$ cat config.mk
export PLATFORM = ihp-sg13g2
export DESIGN_NAME = pipelined_multiplier
export DESIGN_NICKNAME = d
export VERILOG_FILES = /design/src/rtl/pipelined_multiplier.sv
export SDC_FILE = /design/constraint.sdc
export NUM_CORES = 1
export LEC_CHECK = 0
export ABC_AREA = 0
export BUFFER_PORTS_ARGS = -buffer_cell sg13g2_buf_2
export CAP_MARGIN = 20
export CORE_MARGIN = 20
export CORE_UTILIZATION = 50
export DETAILED_ROUTE_END_ITERATION = 10
export MAX_ROUTING_LAYER = Metal4
export PLACE_DENSITY = 0.69
export SETUP_SLACK_MARGIN = 0.1
export SYNTH_ARGS = -nofsm -noshare
export SYNTH_HDL_FRONTEND = slang
export SYNTH_SLANG_ARGS = --single-unit
$ cat constraint.sdc
create_clock -name clk -period 5.1 [get_ports clk]
set_clock_uncertainty 0.1 [all_clocks]
set_input_delay 0.765 -clock clk [delete_from_list [all_inputs] [get_ports clk]]
set_output_delay 0.765 -clock clk [all_outputs]
set_load 0.02 [all_outputs]
$ cat src/rtl/pipelined_multiplier.sv
// Purpose : Unsigned shift-add multiplier, one partial product per pipeline
//           stage, with valid/ready handshake and a global stall.
// Ports   : clk, reset        - clock, asynchronous active-high reset
//           in_valid/in_ready - operand handshake (in_ready is combinational)
//           multiplicand      - MULTIPLICANDLEN-bit unsigned operand
//           multiplier        - MULTIPLIERLEN-bit unsigned operand
//           out_valid/out_ready - product handshake
//           product           - PRODUCTLEN-bit result from the final stage
//           inflight          - number of stages currently holding a valid op
module pipelined_multiplier #(
   parameter int unsigned MULTIPLICANDLEN = 8,
   parameter int unsigned MULTIPLIERLEN   = 8
) (
   input  logic                                       clk,
   input  logic                                       reset,
   input  logic                                       in_valid,
   output logic                                       in_ready,
   input  logic [MULTIPLICANDLEN-1:0]                 multiplicand,
   input  logic [MULTIPLIERLEN-1:0]                   multiplier,
   output logic                                       out_valid,
   input  logic                                       out_ready,
   output logic [MULTIPLICANDLEN+MULTIPLIERLEN-1:0]   product,
   output logic [$clog2(MULTIPLIERLEN+1)-1:0]         inflight
);

   localparam int unsigned PRODUCTLEN = MULTIPLICANDLEN + MULTIPLIERLEN;
   localparam int unsigned NSTAGE     = MULTIPLIERLEN;
   localparam int unsigned CNTW       = $clog2(MULTIPLIERLEN + 1);

   // Whole pipeline moves together; any hold at the output freezes every stage.
   logic w_advance;
   assign w_advance = !out_valid || out_ready;
   assign in_ready  = w_advance;

   for (genvar k = 0; k < NSTAGE; k++) begin : g_stage
      logic                       r_valid;
      logic [PRODUCTLEN-1:0]      r_acc;
      logic [MULTIPLICANDLEN-1:0] r_mcand;
      logic [MULTIPLIERLEN-1:0]   r_mplier;

      logic                       w_prev_valid;
      logic [PRODUCTLEN-1:0]      w_prev_acc;
      logic [MULTIPLICANDLEN-1:0] w_prev_mcand;
      logic [MULTIPLIERLEN-1:0]   w_prev_mplier;
      logic [PRODUCTLEN-1:0]      w_addend;

      // Stage 0 starts from the raw operands and a zero accumulator.
      if (k == 0) begin : g_first
         assign w_prev_valid  = in_valid;
         assign w_prev_acc    = '0;
         assign w_prev_mcand  = multiplicand;
         assign w_prev_mplier = multiplier;
      end else begin : g_chain
         assign w_prev_valid  = g_stage[k-1].r_valid;
         assign w_prev_acc    = g_stage[k-1].r_acc;
         assign w_prev_mcand  = g_stage[k-1].r_mcand;
         assign w_prev_mplier = g_stage[k-1].r_mplier;
      end

      // Partial product for weight 2^k, widened before the shift so nothing is lost.
      assign w_addend = w_prev_mplier[k] ? (PRODUCTLEN'(w_prev_mcand) << k) : '0;

      // Stage register: loads from predecessor on advance, holds otherwise.
      always_ff @(posedge clk or posedge reset) begin
         if (reset) begin
            r_valid  <= 1'b0;
            r_acc    <= '0;
            r_mcand  <= '0;
            r_mplier <= '0;
         end else if (w_advance) begin
            r_valid  <= w_prev_valid;
            r_acc    <= w_prev_acc + w_addend;
            r_mcand  <= w_prev_mcand;
            r_mplier <= w_prev_mplier;
         end
      end
   end

   // Occupancy: on an advancing edge one slot enters (maybe empty) and the
   // final slot leaves (emitted if it was valid), so the net change is in-out.
   logic [CNTW-1:0] r_inflight;
   always_ff @(posedge clk or posedge reset) begin
      if (reset) begin
         r_inflight <= '0;
      end else if (w_advance) begin
         r_inflight <= r_inflight + CNTW'(in_valid) - CNTW'(out_valid);
      end
   end

   assign out_valid = g_stage[NSTAGE-1].r_valid;
   assign product   = g_stage[NSTAGE-1].r_acc;
   assign inflight  = r_inflight;

   // Final-stage operand copies have no consumer.
   logic w_unused_ops;
   assign w_unused_ops = ^{g_stage[NSTAGE-1].r_mcand, g_stage[NSTAGE-1].r_mplier};

endmodule

$ cat ihp-sg13g2_excerpts/config.mk
# Excerpt of ihp-sg13g2/config.mk
# The design's config.mk overrides what is set with ?=.
export DONT_USE_CELLS += \
sg13g2_lgcp_1 \
sg13g2_sighold \
sg13g2_slgcp_1 \
sg13g2_dfrbp_2
export MIN_ROUTING_LAYER    ?= Metal2
export MAX_ROUTING_LAYER    ?= Metal5
$ cat ihp-sg13g2_excerpts/tech.lef
# Excerpt of ihp-sg13g2/lef/sg13g2_tech.lef
LAYER Metal1
  TYPE ROUTING ;
  DIRECTION HORIZONTAL ;
  PITCH 0.42 ;
  WIDTH 0.16 ;
END Metal1
LAYER Metal2
  TYPE ROUTING ;
  DIRECTION VERTICAL ;
  PITCH 0.48 ;
  WIDTH 0.20 ;
END Metal2
LAYER Metal3
  TYPE ROUTING ;
  DIRECTION HORIZONTAL ;
  PITCH 0.42 ;
  WIDTH 0.20 ;
END Metal3
LAYER Metal4
  TYPE ROUTING ;
  DIRECTION VERTICAL ;
  PITCH 0.48 ;
  WIDTH 0.20 ;
END Metal4
LAYER Metal5
  TYPE ROUTING ;
  DIRECTION HORIZONTAL ;
  PITCH 0.42 ;
  WIDTH 0.20 ;
END Metal5
# Excerpt of ihp-sg13g2/lef/sg13g2_stdcell.lef
SITE CoreSite
  CLASS CORE ;
  SIZE 0.48 BY 3.78 ;
END CoreSite
$ cat ihp-sg13g2_excerpts/setRC.tcl
# Excerpt of ihp-sg13g2/setRC.tcl
# Resistance in kohm and capacitance in pF, per um of wire. Final timing uses extracted values instead.
set_layer_rc -layer Metal2 -resistance 2.53519E-03 -capacitance 1.69121E-04
set_layer_rc -layer Metal3 -resistance 1.54329E-03 -capacitance 1.82832E-04
set_layer_rc -layer Metal4 -resistance 6.31424E-04 -capacitance 1.66454E-04
set_layer_rc -layer Metal5 -resistance 6.84051E-04 -capacitance 8.57431E-05
set_wire_rc -signal -resistance 2.07259E-03 -capacitance 1.73072E-04
set_wire_rc -clock -resistance 2.48603E-03 -capacitance 1.44812E-04
$ cat ihp-sg13g2_excerpts/cells.lib
/* An excerpt, not the whole library; the values are those that the flow read. Cells: for some kinds
   of gate, the type with the most total area after synthesis of the first run. It also covers part
   of the worst setup path after layout of the first run. Delay tables are given for some arcs of
   that path, cut to the rows and columns near its slews and loads. Where several tables fit an
   arc's edges, the slowest sets its delay; tables that set no delay on this path are left out.
   Other cells, attributes and tables are omitted. */
/* ihp-sg13g2/lib/sg13g2_stdcell_typ_1p20V_25C.lib */
library (sg13g2_stdcell_typ_1p20V_25C) {
  delay_model : table_lookup;
  capacitive_load_unit (1,pf);
  leakage_power_unit : "1pW";
  time_unit : "1ns";
  voltage_unit : "1V";
  nom_temperature : 25;
  nom_voltage : 1.2;
  operating_conditions (sg13g2_stdcell_typ_1p20V_25C) {
    process : 1;
    temperature : 25;
    voltage : 1.2;
  }
  lu_table_template (TIMING_DELAY_7x7ds1) {
    variable_1 : input_net_transition;
    variable_2 : total_output_net_capacitance;
  }
  cell (sg13g2_buf_1) {
    area : 7.2576;
    pin (X) {
      direction : "output";
      function : "A";
      timing () {
        related_pin : "A";
        timing_sense : positive_unate;
        timing_type : combinational;
        cell_rise (TIMING_DELAY_7x7ds1) {
          index_1 ("0.0186, 0.0966, 0.174, 0.3294");
          index_2 ("0.0234, 0.039, 0.0648");
          values ( \
            "0.115315, 0.158891, 0.230819", \
            "0.149228, 0.192875, 0.26469", \
            "0.170779, 0.214343, 0.286279", \
            "0.202704, 0.246186, 0.317797" \
          );
        }
      }
    }
    pin (A) {
      direction : "input";
      capacitance : 0.00226339;
    }
  }
  cell (sg13g2_buf_2) {
    area : 9.072;
    pin (X) {
      direction : "output";
      function : "A";
      timing () {
        related_pin : "A";
        timing_sense : positive_unate;
        timing_type : combinational;
        cell_rise (TIMING_DELAY_7x7ds1) {
          index_1 ("0.0186, 0.0966");
          index_2 ("0.001, 0.0468");
          values ( \
            "0.0560683, 0.126202", \
            "0.0935084, 0.164723" \
          );
        }
      }
    }
    pin (A) {
      direction : "input";
      capacitance : 0.00261926;
    }
  }
  cell (sg13g2_dfrbpq_1) {
    area : 48.9888;
    cell_leakage_power : 510.516;
    pin (Q) {
      direction : "output";
      function : "IQ";
    }
    pin (CLK) {
      direction : "input";
      capacitance : 0.00276968;
    }
    pin (D) {
      direction : "input";
      capacitance : 0.00141962;
    }
    pin (RESET_B) {
      direction : "input";
      capacitance : 0.00508666;
    }
    ff (IQ,IQN) {
      clear : "RESET_B'";
      clocked_on : "CLK";
      next_state : "D";
    }
  }
  cell (sg13g2_inv_1) {
    area : 5.4432;
    pin (Y) {
      direction : "output";
      function : "!(A)";
      timing () {
        related_pin : "A";
        timing_sense : negative_unate;
        timing_type : combinational;
        cell_rise (TIMING_DELAY_7x7ds1) {
          index_1 ("0.0966, 0.174");
          index_2 ("0.001, 0.0234");
          values ( \
            "0.0398334, 0.127379", \
            "0.0494593, 0.16103" \
          );
        }
      }
    }
    pin (A) {
      direction : "input";
      capacitance : 0.00286745;
    }
  }
  cell (sg13g2_mux2_1) {
    area : 18.144;
    cell_leakage_power : 246.339;
    pin (X) {
      direction : "output";
      function : "(!S*A0)+(S*A1)";
      timing () {
        related_pin : "S";
        timing_sense : negative_unate;
        timing_type : combinational;
        when : "(A0 * !A1)";
        cell_fall (TIMING_DELAY_7x7ds1) {
          index_1 ("0.0186, 0.0966, 0.174, 0.3294");
          index_2 ("0.001, 0.0234, 0.039");
          values ( \
            "0.138607, 0.204684, 0.240811", \
            "0.171992, 0.237997, 0.274246", \
            "0.193266, 0.259153, 0.295551", \
            "0.223782, 0.289763, 0.326061" \
          );
        }
      }
    }
    pin (A0) {
      direction : "input";
      capacitance : 0.00278055;
    }
    pin (A1) {
      direction : "input";
      capacitance : 0.00288461;
    }
    pin (S) {
      direction : "input";
      capacitance : 0.00505031;
    }
  }
  cell (sg13g2_nand2_1) {
    area : 7.2576;
    cell_leakage_power : 81.2456;
    pin (Y) {
      direction : "output";
      function : "!(A*B)";
    }
    pin (A) {
      direction : "input";
      capacitance : 0.00288593;
    }
    pin (B) {
      direction : "input";
      capacitance : 0.00297812;
    }
  }
  cell (sg13g2_nor2b_1) {
    area : 9.072;
    pin (Y) {
      direction : "output";
      function : "!(A+!B_N)";
      timing () {
        related_pin : "A";
        timing_sense : negative_unate;
        timing_type : combinational;
        cell_fall (TIMING_DELAY_7x7ds1) {
          index_1 ("0.0186, 0.0966, 0.174");
          index_2 ("0.0234, 0.039");
          values ( \
            "0.0737125, 0.108211", \
            "0.119788, 0.157283", \
            "0.15415, 0.198173" \
          );
        }
      }
    }
    pin (A) {
      direction : "input";
      capacitance : 0.00292348;
    }
    pin (B_N) {
      direction : "input";
      capacitance : 0.00226593;
    }
  }
  cell (sg13g2_o21ai_1) {
    area : 9.072;
    cell_leakage_power : 126.64;
    pin (Y) {
      direction : "output";
      function : "!((A1+A2)*B1)";
    }
    pin (A1) {
      direction : "input";
      capacitance : 0.00337155;
    }
    pin (A2) {
      direction : "input";
      capacitance : 0.0033406;
    }
    pin (B1) {
      direction : "input";
      capacitance : 0.00320963;
    }
  }
}
; Cells and area after synthesis of the first run, for the excerpt's cell types
[synth_cell_usage]
columns = lib_cell, n, area_um2
row1 = dfrbpq_1, 195, 9552.8
row2 = mux2_1, 104, 1887.0
row3 = nand2_1, 135, 979.8
row4 = o21ai_1, 106, 961.6
row5 = buf_1, 57, 413.7
row6 = inv_1, 35, 190.5
row7 = buf_2, 17, 154.2
row8 = nor2b_1, 7, 63.5
row9 = other types (24), 361, 3954.9
row10 = total, 1017, 18158.0

; Slew, load and delay along the final worst setup path of the first run
; Loads are pin plus wire capacitance. Wire resistance can move a delay away from a plain table lookup.
[layout_path_start]
path_type = in2reg
input_arrival_ns = 0.7650
[layout_arcs]
columns = lib_cell, arc, edges, input_wire_delay_ns, input_transition_ns, fanout, output_load_pF, arc_delay_ns
row1 = buf_2, A->X, rise->rise, 0.0000, 0.0001, 2, 0.0095, 0.0601
row2 = nor2b_1, A->Y, rise->fall, 0.0001, 0.0296, 6, 0.0308, 0.0964
row3 = inv_1, A->Y, fall->rise, 0.0005, 0.1046, 2, 0.0071, 0.0654
row4 = buf_1, A->X, rise->rise, 0.0000, 0.0510, 8, 0.0338, 0.1581
row5 = buf_1, A->X, rise->rise, 0.0003, 0.1430, 8, 0.0383, 0.2035
row6 = buf_1, A->X, rise->rise, 0.0006, 0.1618, 8, 0.0344, 0.1979
row7 = buf_1, A->X, rise->rise, 0.0007, 0.1464, 7, 0.0353, 0.1957
row8 = buf_1, A->X, rise->rise, 0.0010, 0.1496, 8, 0.0414, 0.2138
row9 = buf_1, A->X, rise->rise, 0.0008, 0.1741, 8, 0.0384, 0.2123
row10 = mux2_1, S->X, rise->fall, 0.0006, 0.1621, 1, 0.0024, 0.1941
[layout_capture]
arrival_time_ns = 2.3670
required_time_ns = 5.2579
setup_slack_ns = 2.8909

==> results of run 1 <==
-- where the power goes --
| part | switching, mW | internal [mW] | total (mW) |
|---|---|---|---|
| logic | 0.929 | 0.975 | 1.90 |
| registers | 0.412 | 3.05 | 3.46 |
| clock network | 0.453 | 0.933 | 1.39 |
-- worst reg2reg max path: stages (launching register included) --
cell and delay (ps):
dfrbpq_1 200, nor2b_1 150, inv_1 70, buf_1 160, buf_1 200, buf_1 200, buf_1 200, buf_1 210
buf_1 210, mux2_1 190
-- flip-flops by register name, summed over array words and instances (netlist names) --
register	cells
g_stage.r_acc	83
g_stage.r_mcand	56
g_stage.r_mplier	28
product	16
g_stage.r_valid	7
inflight	4
out_valid	1
-- metal layers --
layer | part of all wire [%] | wire length (um) | global-route usage, % | up-vias
Metal5 | 0 | 0 | - | -
Metal3 | 42 | 10600 | 9.98 | 80
Metal4 | 1.2 | 301 | 0 | 0
Metal1 | - | - | - | 3801
Metal2 | 57 | 14200 | 16.4 | 2986
-- final timing paths --
check / to / slack (ps) / cells past startpoint
worst max-delay path: g_stage[0].r_mcand[1] / 2890 / 10
worst min-delay path: inflight[3] / 180 / 1
max in group asynchronous: product[4] / 3140 / 7
worst max register to register: g_stage[0].r_mcand[1] / 3090 / 9
min in group asynchronous: g_stage[2].r_mcand[6] / 620 / 2
worst min register to register: inflight[3] / 180 / 1
-- cells by family (layout without fill, tap and decap cells) --
kind of cell,count (synthesis),in the layout,synth area share (%)
buffers and inverters,114,216,4.63
multiplexers,104,104,10.4
flip-flops,195,195,52.6
AND/OR/NAND/NOR,321,321,14.7
AO/OA/AOI/OAI,191,191,10.3
XOR/XNOR,92,92,7.35
-- cells in the final DEF (no fill, tap or decap) --
cell	instances
dfrbpq_1	195
nand2_1	135
o21ai_1	106
mux2_1	104
buf_1	88
nor2_1	57
xnor2_1	55
a21oi_1	47
buf_2	41
inv_1	38
xor2_1	37
buf_8	33
nand3_1	31
and2_1	16
buf_16	16
nand4_1	15
or2_1	14
a22oi_1	13
a21o_1	13
nor3_1	13
a221oi_1	8
nand3b_1	8
nand2b_1	8
nor2b_1	7
nor4_1	6
a21oi_2	4
and3_1	4
nand2_2	3
nor2_2	1
nor4_2	1
or4_1	1
nor2b_2	1
-- stage by stage --
step / total power, mW / instance area [um2] / std cells / hold WS [ps]
2_1_floorplan: 5.04 / 18200 / 1017 / 162
3_3_place_gp: 5.33 / 18500 / 1067 / 168
3_5_place_dp: 5.39 / 18500 / 1067 / 176
4_1_cts: 6.80 / 20000 / 1119 / 175
5_1_grt: 7.15 / 20000 / 1119 / 195
6_report: 6.75 / 20000 / 1119 / 179
-- final cells by class --
type                            instances  area, um2
Fill cell                            1817      15200
Sequential cell                       195       9550
Multi-Input combinational cell        708       7770
Clock buffer                           49       1500
Timing Repair Buffer                  129       1010
Inverter                               35        191
Clock inverter                          3       16.3
==> results_dict.tcl, run 1 <==
set metrics [dict create \
    outcome "finished with violations" \
    failed_checks "fanout limit" \
    ir_drop_mv 6.21 \
    synth_cell_types 32 \
    insertion_delay_ps 380 \
    ys_top_cells_by_area "dfrbpq_1 53%, mux2_1 10%, nand2_1 5.4%" \
    dp_hpwl_mm 18.6 \
    pre_cts_ws_ps 2500 \
    cp_data_arrival_time_ps 2370 \
    max_freq_ghz 0.453 \
    ctsResizeCount 0 \
    area_growth_pct 10.4 \
    grt_pass1_wl_mm 42.6 \
    synth_common_cells "195 x dfrbpq_1, 135 x nand2_1, 106 x o21ai_1" \
    cts-buffers-inserted 49 \
    wl_per_cell_um 22.4 \
    antenna_found_initial 0 \
    synth_seq_cells 195 \
    synth_most_common_cell "dfrbpq_1" \
    final_max_slew_viol_count 0 \
    cap_viol_max_count 0 \
    ctsHoldBuffers 0 \
    htreeDepth 5 \
    cts_sinks 195 \
    min_path_type "flip-flop to flip-flop" \
    rsz0062_at_grt "false" \
    ys_warn_count 1 \
    tns_ps 0 \
    path_class "input port to flip-flop" \
    synth_area_leader_cell "dfrbpq_1" \
    chipWidth_um 231 \
    path_cells "buf_2 -> nor2b_1 -> inv_1 -> buf_1 -> buf_1 -> buf_1 -> buf_1 -> buf_1 -> buf_1 -> mux2_1" \
    worst_ep_required_time_ps 5260 \
    crit_path_end_kind "flip-flop" \
    finalSetupViolations 0 \
    syn_nets 1037 \
    critical_path.startpoint_type "input port" \
    fin_crit_sh_pct 43.3 \
    drive_gt1_share_pct 8.94 \
    grt_overflow 0 \
    synth_top_area_share_pct 52.6 \
    finalWeightedCongestion 0.618 \
    clock_path_buffers 3 \
    fin_nets 1138 \
    drt_iter0_drc 282 \
    path_clk_slew_ps 30 \
    slowest_delay_ps 210 \
    die_h_um 231 \
    ys_seq_area_share_pct 52.6 \
    rows 49 \
    postCtsSetupRepairBufs 0 \
    r2r-start "out_valid" \
    syn_area_per_cell_um2 17.9 \
    syn_area_um2 18200 \
    cp_common_cell "buf_1" \
    grt_pass1_vias 7148 \
    first_pass_iters 4 \
    synth_ff_type "dfrbpq_1" \
    layout_setup_ws_ps 2890 \
    grt_max_degree 17 \
    tritoncts "built" \
    worst_pin_slew_ps 311 \
    numPortBuffers 41 \
    cpMaxStageDelayCell "buf_1" \
    crit_fanout 8 \
    synth_cells 1017 \
    fin_crit_ps 2210 \
    die_area_um2 53200 \
    relSlewSlack_pct 87.6 \
    path_delay_family "buffers and inverters" \
    taps 0 \
    drt-vias-per-instance 6.14 \
    detail-route-antenna-nets 0 \
    cp-startpoint "out_ready" \
    cts_root_buf "buf_8" \
    finalWirelength_mm 25.1 \
    power_density_nw_per_um2 337 \
    antenna_cells 0 \
    final_util_pct 56.9 \
    hold_viol 0 \
    core_area_um2 35200 \
    fanout_violations 1 \
    worstPathBufferInverterCount 8 \
    pin_count 42 \
    drc 0 \
    via_count 6867 \
    holdCritStartpoint "inflight[3]" \
    start_util_pct 51.6 \
    grtUsageTotal_pct 8.89 \
    p_leak_nw 1080 \
]
Note: power is estimated with default switching activity, not from simulation.
==> run 2, diff against run 1 <==
==> constraint.sdc (replaced) <==
create_clock -name clk -period 2.19 [get_ports clk]
set_clock_uncertainty 0.1 [all_clocks]
set_input_delay 0.3285 -clock clk [delete_from_list [all_inputs] [get_ports clk]]
set_output_delay 0.3285 -clock clk [all_outputs]
set_load 0.02 [all_outputs]
==> run 2 against run 1 <==
  * The run still ends with fanout limit unresolved
  * Design area increased by 0.67%
  * Via count shrank 0.26%
  * Register-to-register slack lost 2500 ps
  * Flip-flop and latch count stayed put
  * Die area stayed put
  * First-iteration DRC count shrank 19%
  * Critical path type is now flip-flop to primary output
  * Highest routed layer unchanged
==> results_dict.tcl, run 2 (synthesis gave the netlist of run 1 again) <==
set metrics [dict create \
    cp-startpoint "out_valid" \
    max_freq_ghz 0.568 \
    p_leak_nw 1080 \
    drc 0 \
    place_inst 1079 \
    cts_root_buf "buf_8" \
    r2r-start "g_stage[1].r_mcand[2]" \
    numPortBuffers 41 \
    grt_overflow 0 \
    cts_sinks 195 \
    cp.depth 4 \
    clock_path_buffers 3 \
    dp_hpwl_mm 18.9 \
    worst_pin_slew_ps 348 \
    failed_checks "fanout limit" \
    crit_fanout 8 \
    rr_worst_depth 9 \
    cpMaxStageDelayCell "nor2b_2" \
    cts-buffers-inserted 49 \
    min_path_type "input port to flip-flop" \
    relSlewSlack_pct 86.1 \
    critPathCapture "in_ready" \
    fin_nets 1150 \
    drt_iter0_drc 228 \
    pin_count 42 \
    rows 49 \
    fin_crit_sh_pct 80.4 \
    antenna_found_initial 0 \
    crit_path_end_kind "primary output" \
    die_area_um2 53200 \
    power.internal_mw 11.6 \
    power_density_nw_per_um2 779 \
    start_util_pct 51.6 \
    wl_metal3_mm 10.3 \
    tns_ps 0 \
    die_h_um 231 \
    outcome "finished with violations" \
    regMostFlops "g_stage.r_acc" \
    detail-route-antenna-nets 0 \
    path_delay_family "buffers and inverters" \
    tritoncts "built" \
    critical_path.startpoint_type "flip-flop" \
    first_pass_iters 4 \
    drt-vias-per-instance 6.06 \
    core_area_um2 35200 \
    postCtsSetupRepairBufs 0 \
    finalWeightedCongestion 0.614 \
    drive_gt1_share_pct 9.81 \
    finalSetupViolations 0 \
    p_sw_mw 4.16 \
    largest_reg_flops 83 \
    grt_max_degree 17 \
    grt_pass1_vias 6901 \
    path_clk_slew_ps 30 \
    fin_area_um2 20200 \
    rsz0062_at_grt "false" \
    fillers 1830 \
    switching_share_pct 26.4 \
    fanout_violations 1 \
    pre_cts_ws_ps 423 \
    htreeDepth 5 \
    final_cell_mix "195 x dfrbpq_1, 135 x nand2_1, 106 x o21ai_1" \
    ir_drop_mv 16.6 \
    wl_metal4_um 440 \
    hold_viol 0 \
    top_regs "g_stage.r_acc: 83 flops, g_stage.r_mcand: 56 flops, g_stage.r_mplier: 28 flops" \
    insertion_delay_ps 370 \
    antenna_cells 0 \
    finalWirelength_mm 25.1 \
    p_comb_share_pct 28.4 \
    placed_area_um2 18700 \
    path_cells "nor2b_2 -> inv_1 -> buf_1 -> buf_2" \
    clkPwrFrac_pct 20.4 \
    layout_setup_ws_ps 428 \
    worstPathBufferInverterCount 3 \
    via_count 6849 \
    final_max_slew_viol_count 0 \
    slowest_delay_ps 240 \
    wl_per_cell_um 22.2 \
    mostFrequentLayoutCell "dfrbpq_1" \
    path_class "flip-flop to primary output" \
    top_layer "Metal4" \
    final_cells 1131 \
    pwr-share-seq_pct 51.3 \
    cp_data_arrival_time_ps 1330 \
    grtUsageTotal_pct 8.81 \
    cap_viol_max_count 0 \
    worst_r2r_endpoint "g_stage[2].r_acc[9]" \
    taps 0 \
    fin_crit_ps 1760 \
    regToRegSetupSlack_ps 590 \
    area_growth_pct 11.1 \
    worst_ep_required_time_ps 1760 \
    chipWidth_um 231 \
    wl_metal2_mm 14.4 \
    grt_pass1_wl_mm 42.0 \
]
==> run 2: worst reg2reg max path, stage delays in order, from the launching register on <==
cell	delay (ps)
dfrbpq_1	210
buf_1	150
nand2_1	70
a221oi_1	220
nor3_1	160
o21ai_1	130
a21oi_1	90
o21ai_1	160
xnor2_1	130
a21oi_1	70
==> run 2: worst min path at each step <==
stage | startpoint | endpoint | slack (ps) | cells past startpoint
global route | multiplicand[6] | g_stage[0].r_acc[6] | 7 | 3
CTS | multiplicand[6] | g_stage[0].r_acc[6] | 6 | 3
detailed placement | inflight[3] | inflight[3] | 170 | 1
finish | multiplicand[6] | g_stage[0].r_acc[6] | 30 | 3
floorplan | g_stage[0].r_mplier[2] | g_stage[1].r_mplier[2] | 160 | 2
global placement | inflight[3] | inflight[3] | 170 | 1
==> run 2: timing repair <==
| item | in CTS | in global routing |
|---|---|---|
| resized for setup | 0 | 1 |
| hold buffers | 0 | 0 |
| setup endpoints to repair | 0 | 1 |
==> run 2: metrics by stage <==
step           total power [mW]  hold slack, ps  util, %
6_report                   15.7            30.9     57.3
5_1_grt                    16.7            6.82     57.3
4_1_cts                    15.8            6.37     57.3
3_5_place_dp               12.6             173     53.0
3_3_place_gp               12.5             169     53.0
2_1_floorplan              11.7             162        -
==> run 2: metal layers <==
metal   up-vias  GRT usage (%)
Metal1     3847              -
Metal2     2906           16.6
Metal3       96           9.63
Metal4        0              0
Metal5        -              -
==> run 2: layout make-up <==
cell class                 instances  area [um2]  share of cell area (%)
timing repair buffer             141        1140                    5.63
clock inverter                     3        16.3                  0.0809
multi-input combinational        708        7770                    38.5
sequential                       195        9550                    47.4
inverter                          35         196                   0.971
clock buffer                      49        1500                    7.46
==> run 2: power groups by stage <==
| stage | Clock (mW) | Sequential, mW | Combinational [mW] |
|---|---|---|---|
| after CTS | 3.25 | 8.09 | 4.49 |
| after global routing | 3.41 | 8.26 | 4.98 |
| after global placement | 0 | 8.10 | 4.37 |
| after detailed placement | 0 | 8.13 | 4.47 |
| after floorplan | 0 | 7.73 | 3.95 |
| final | 3.20 | 8.06 | 4.46 |
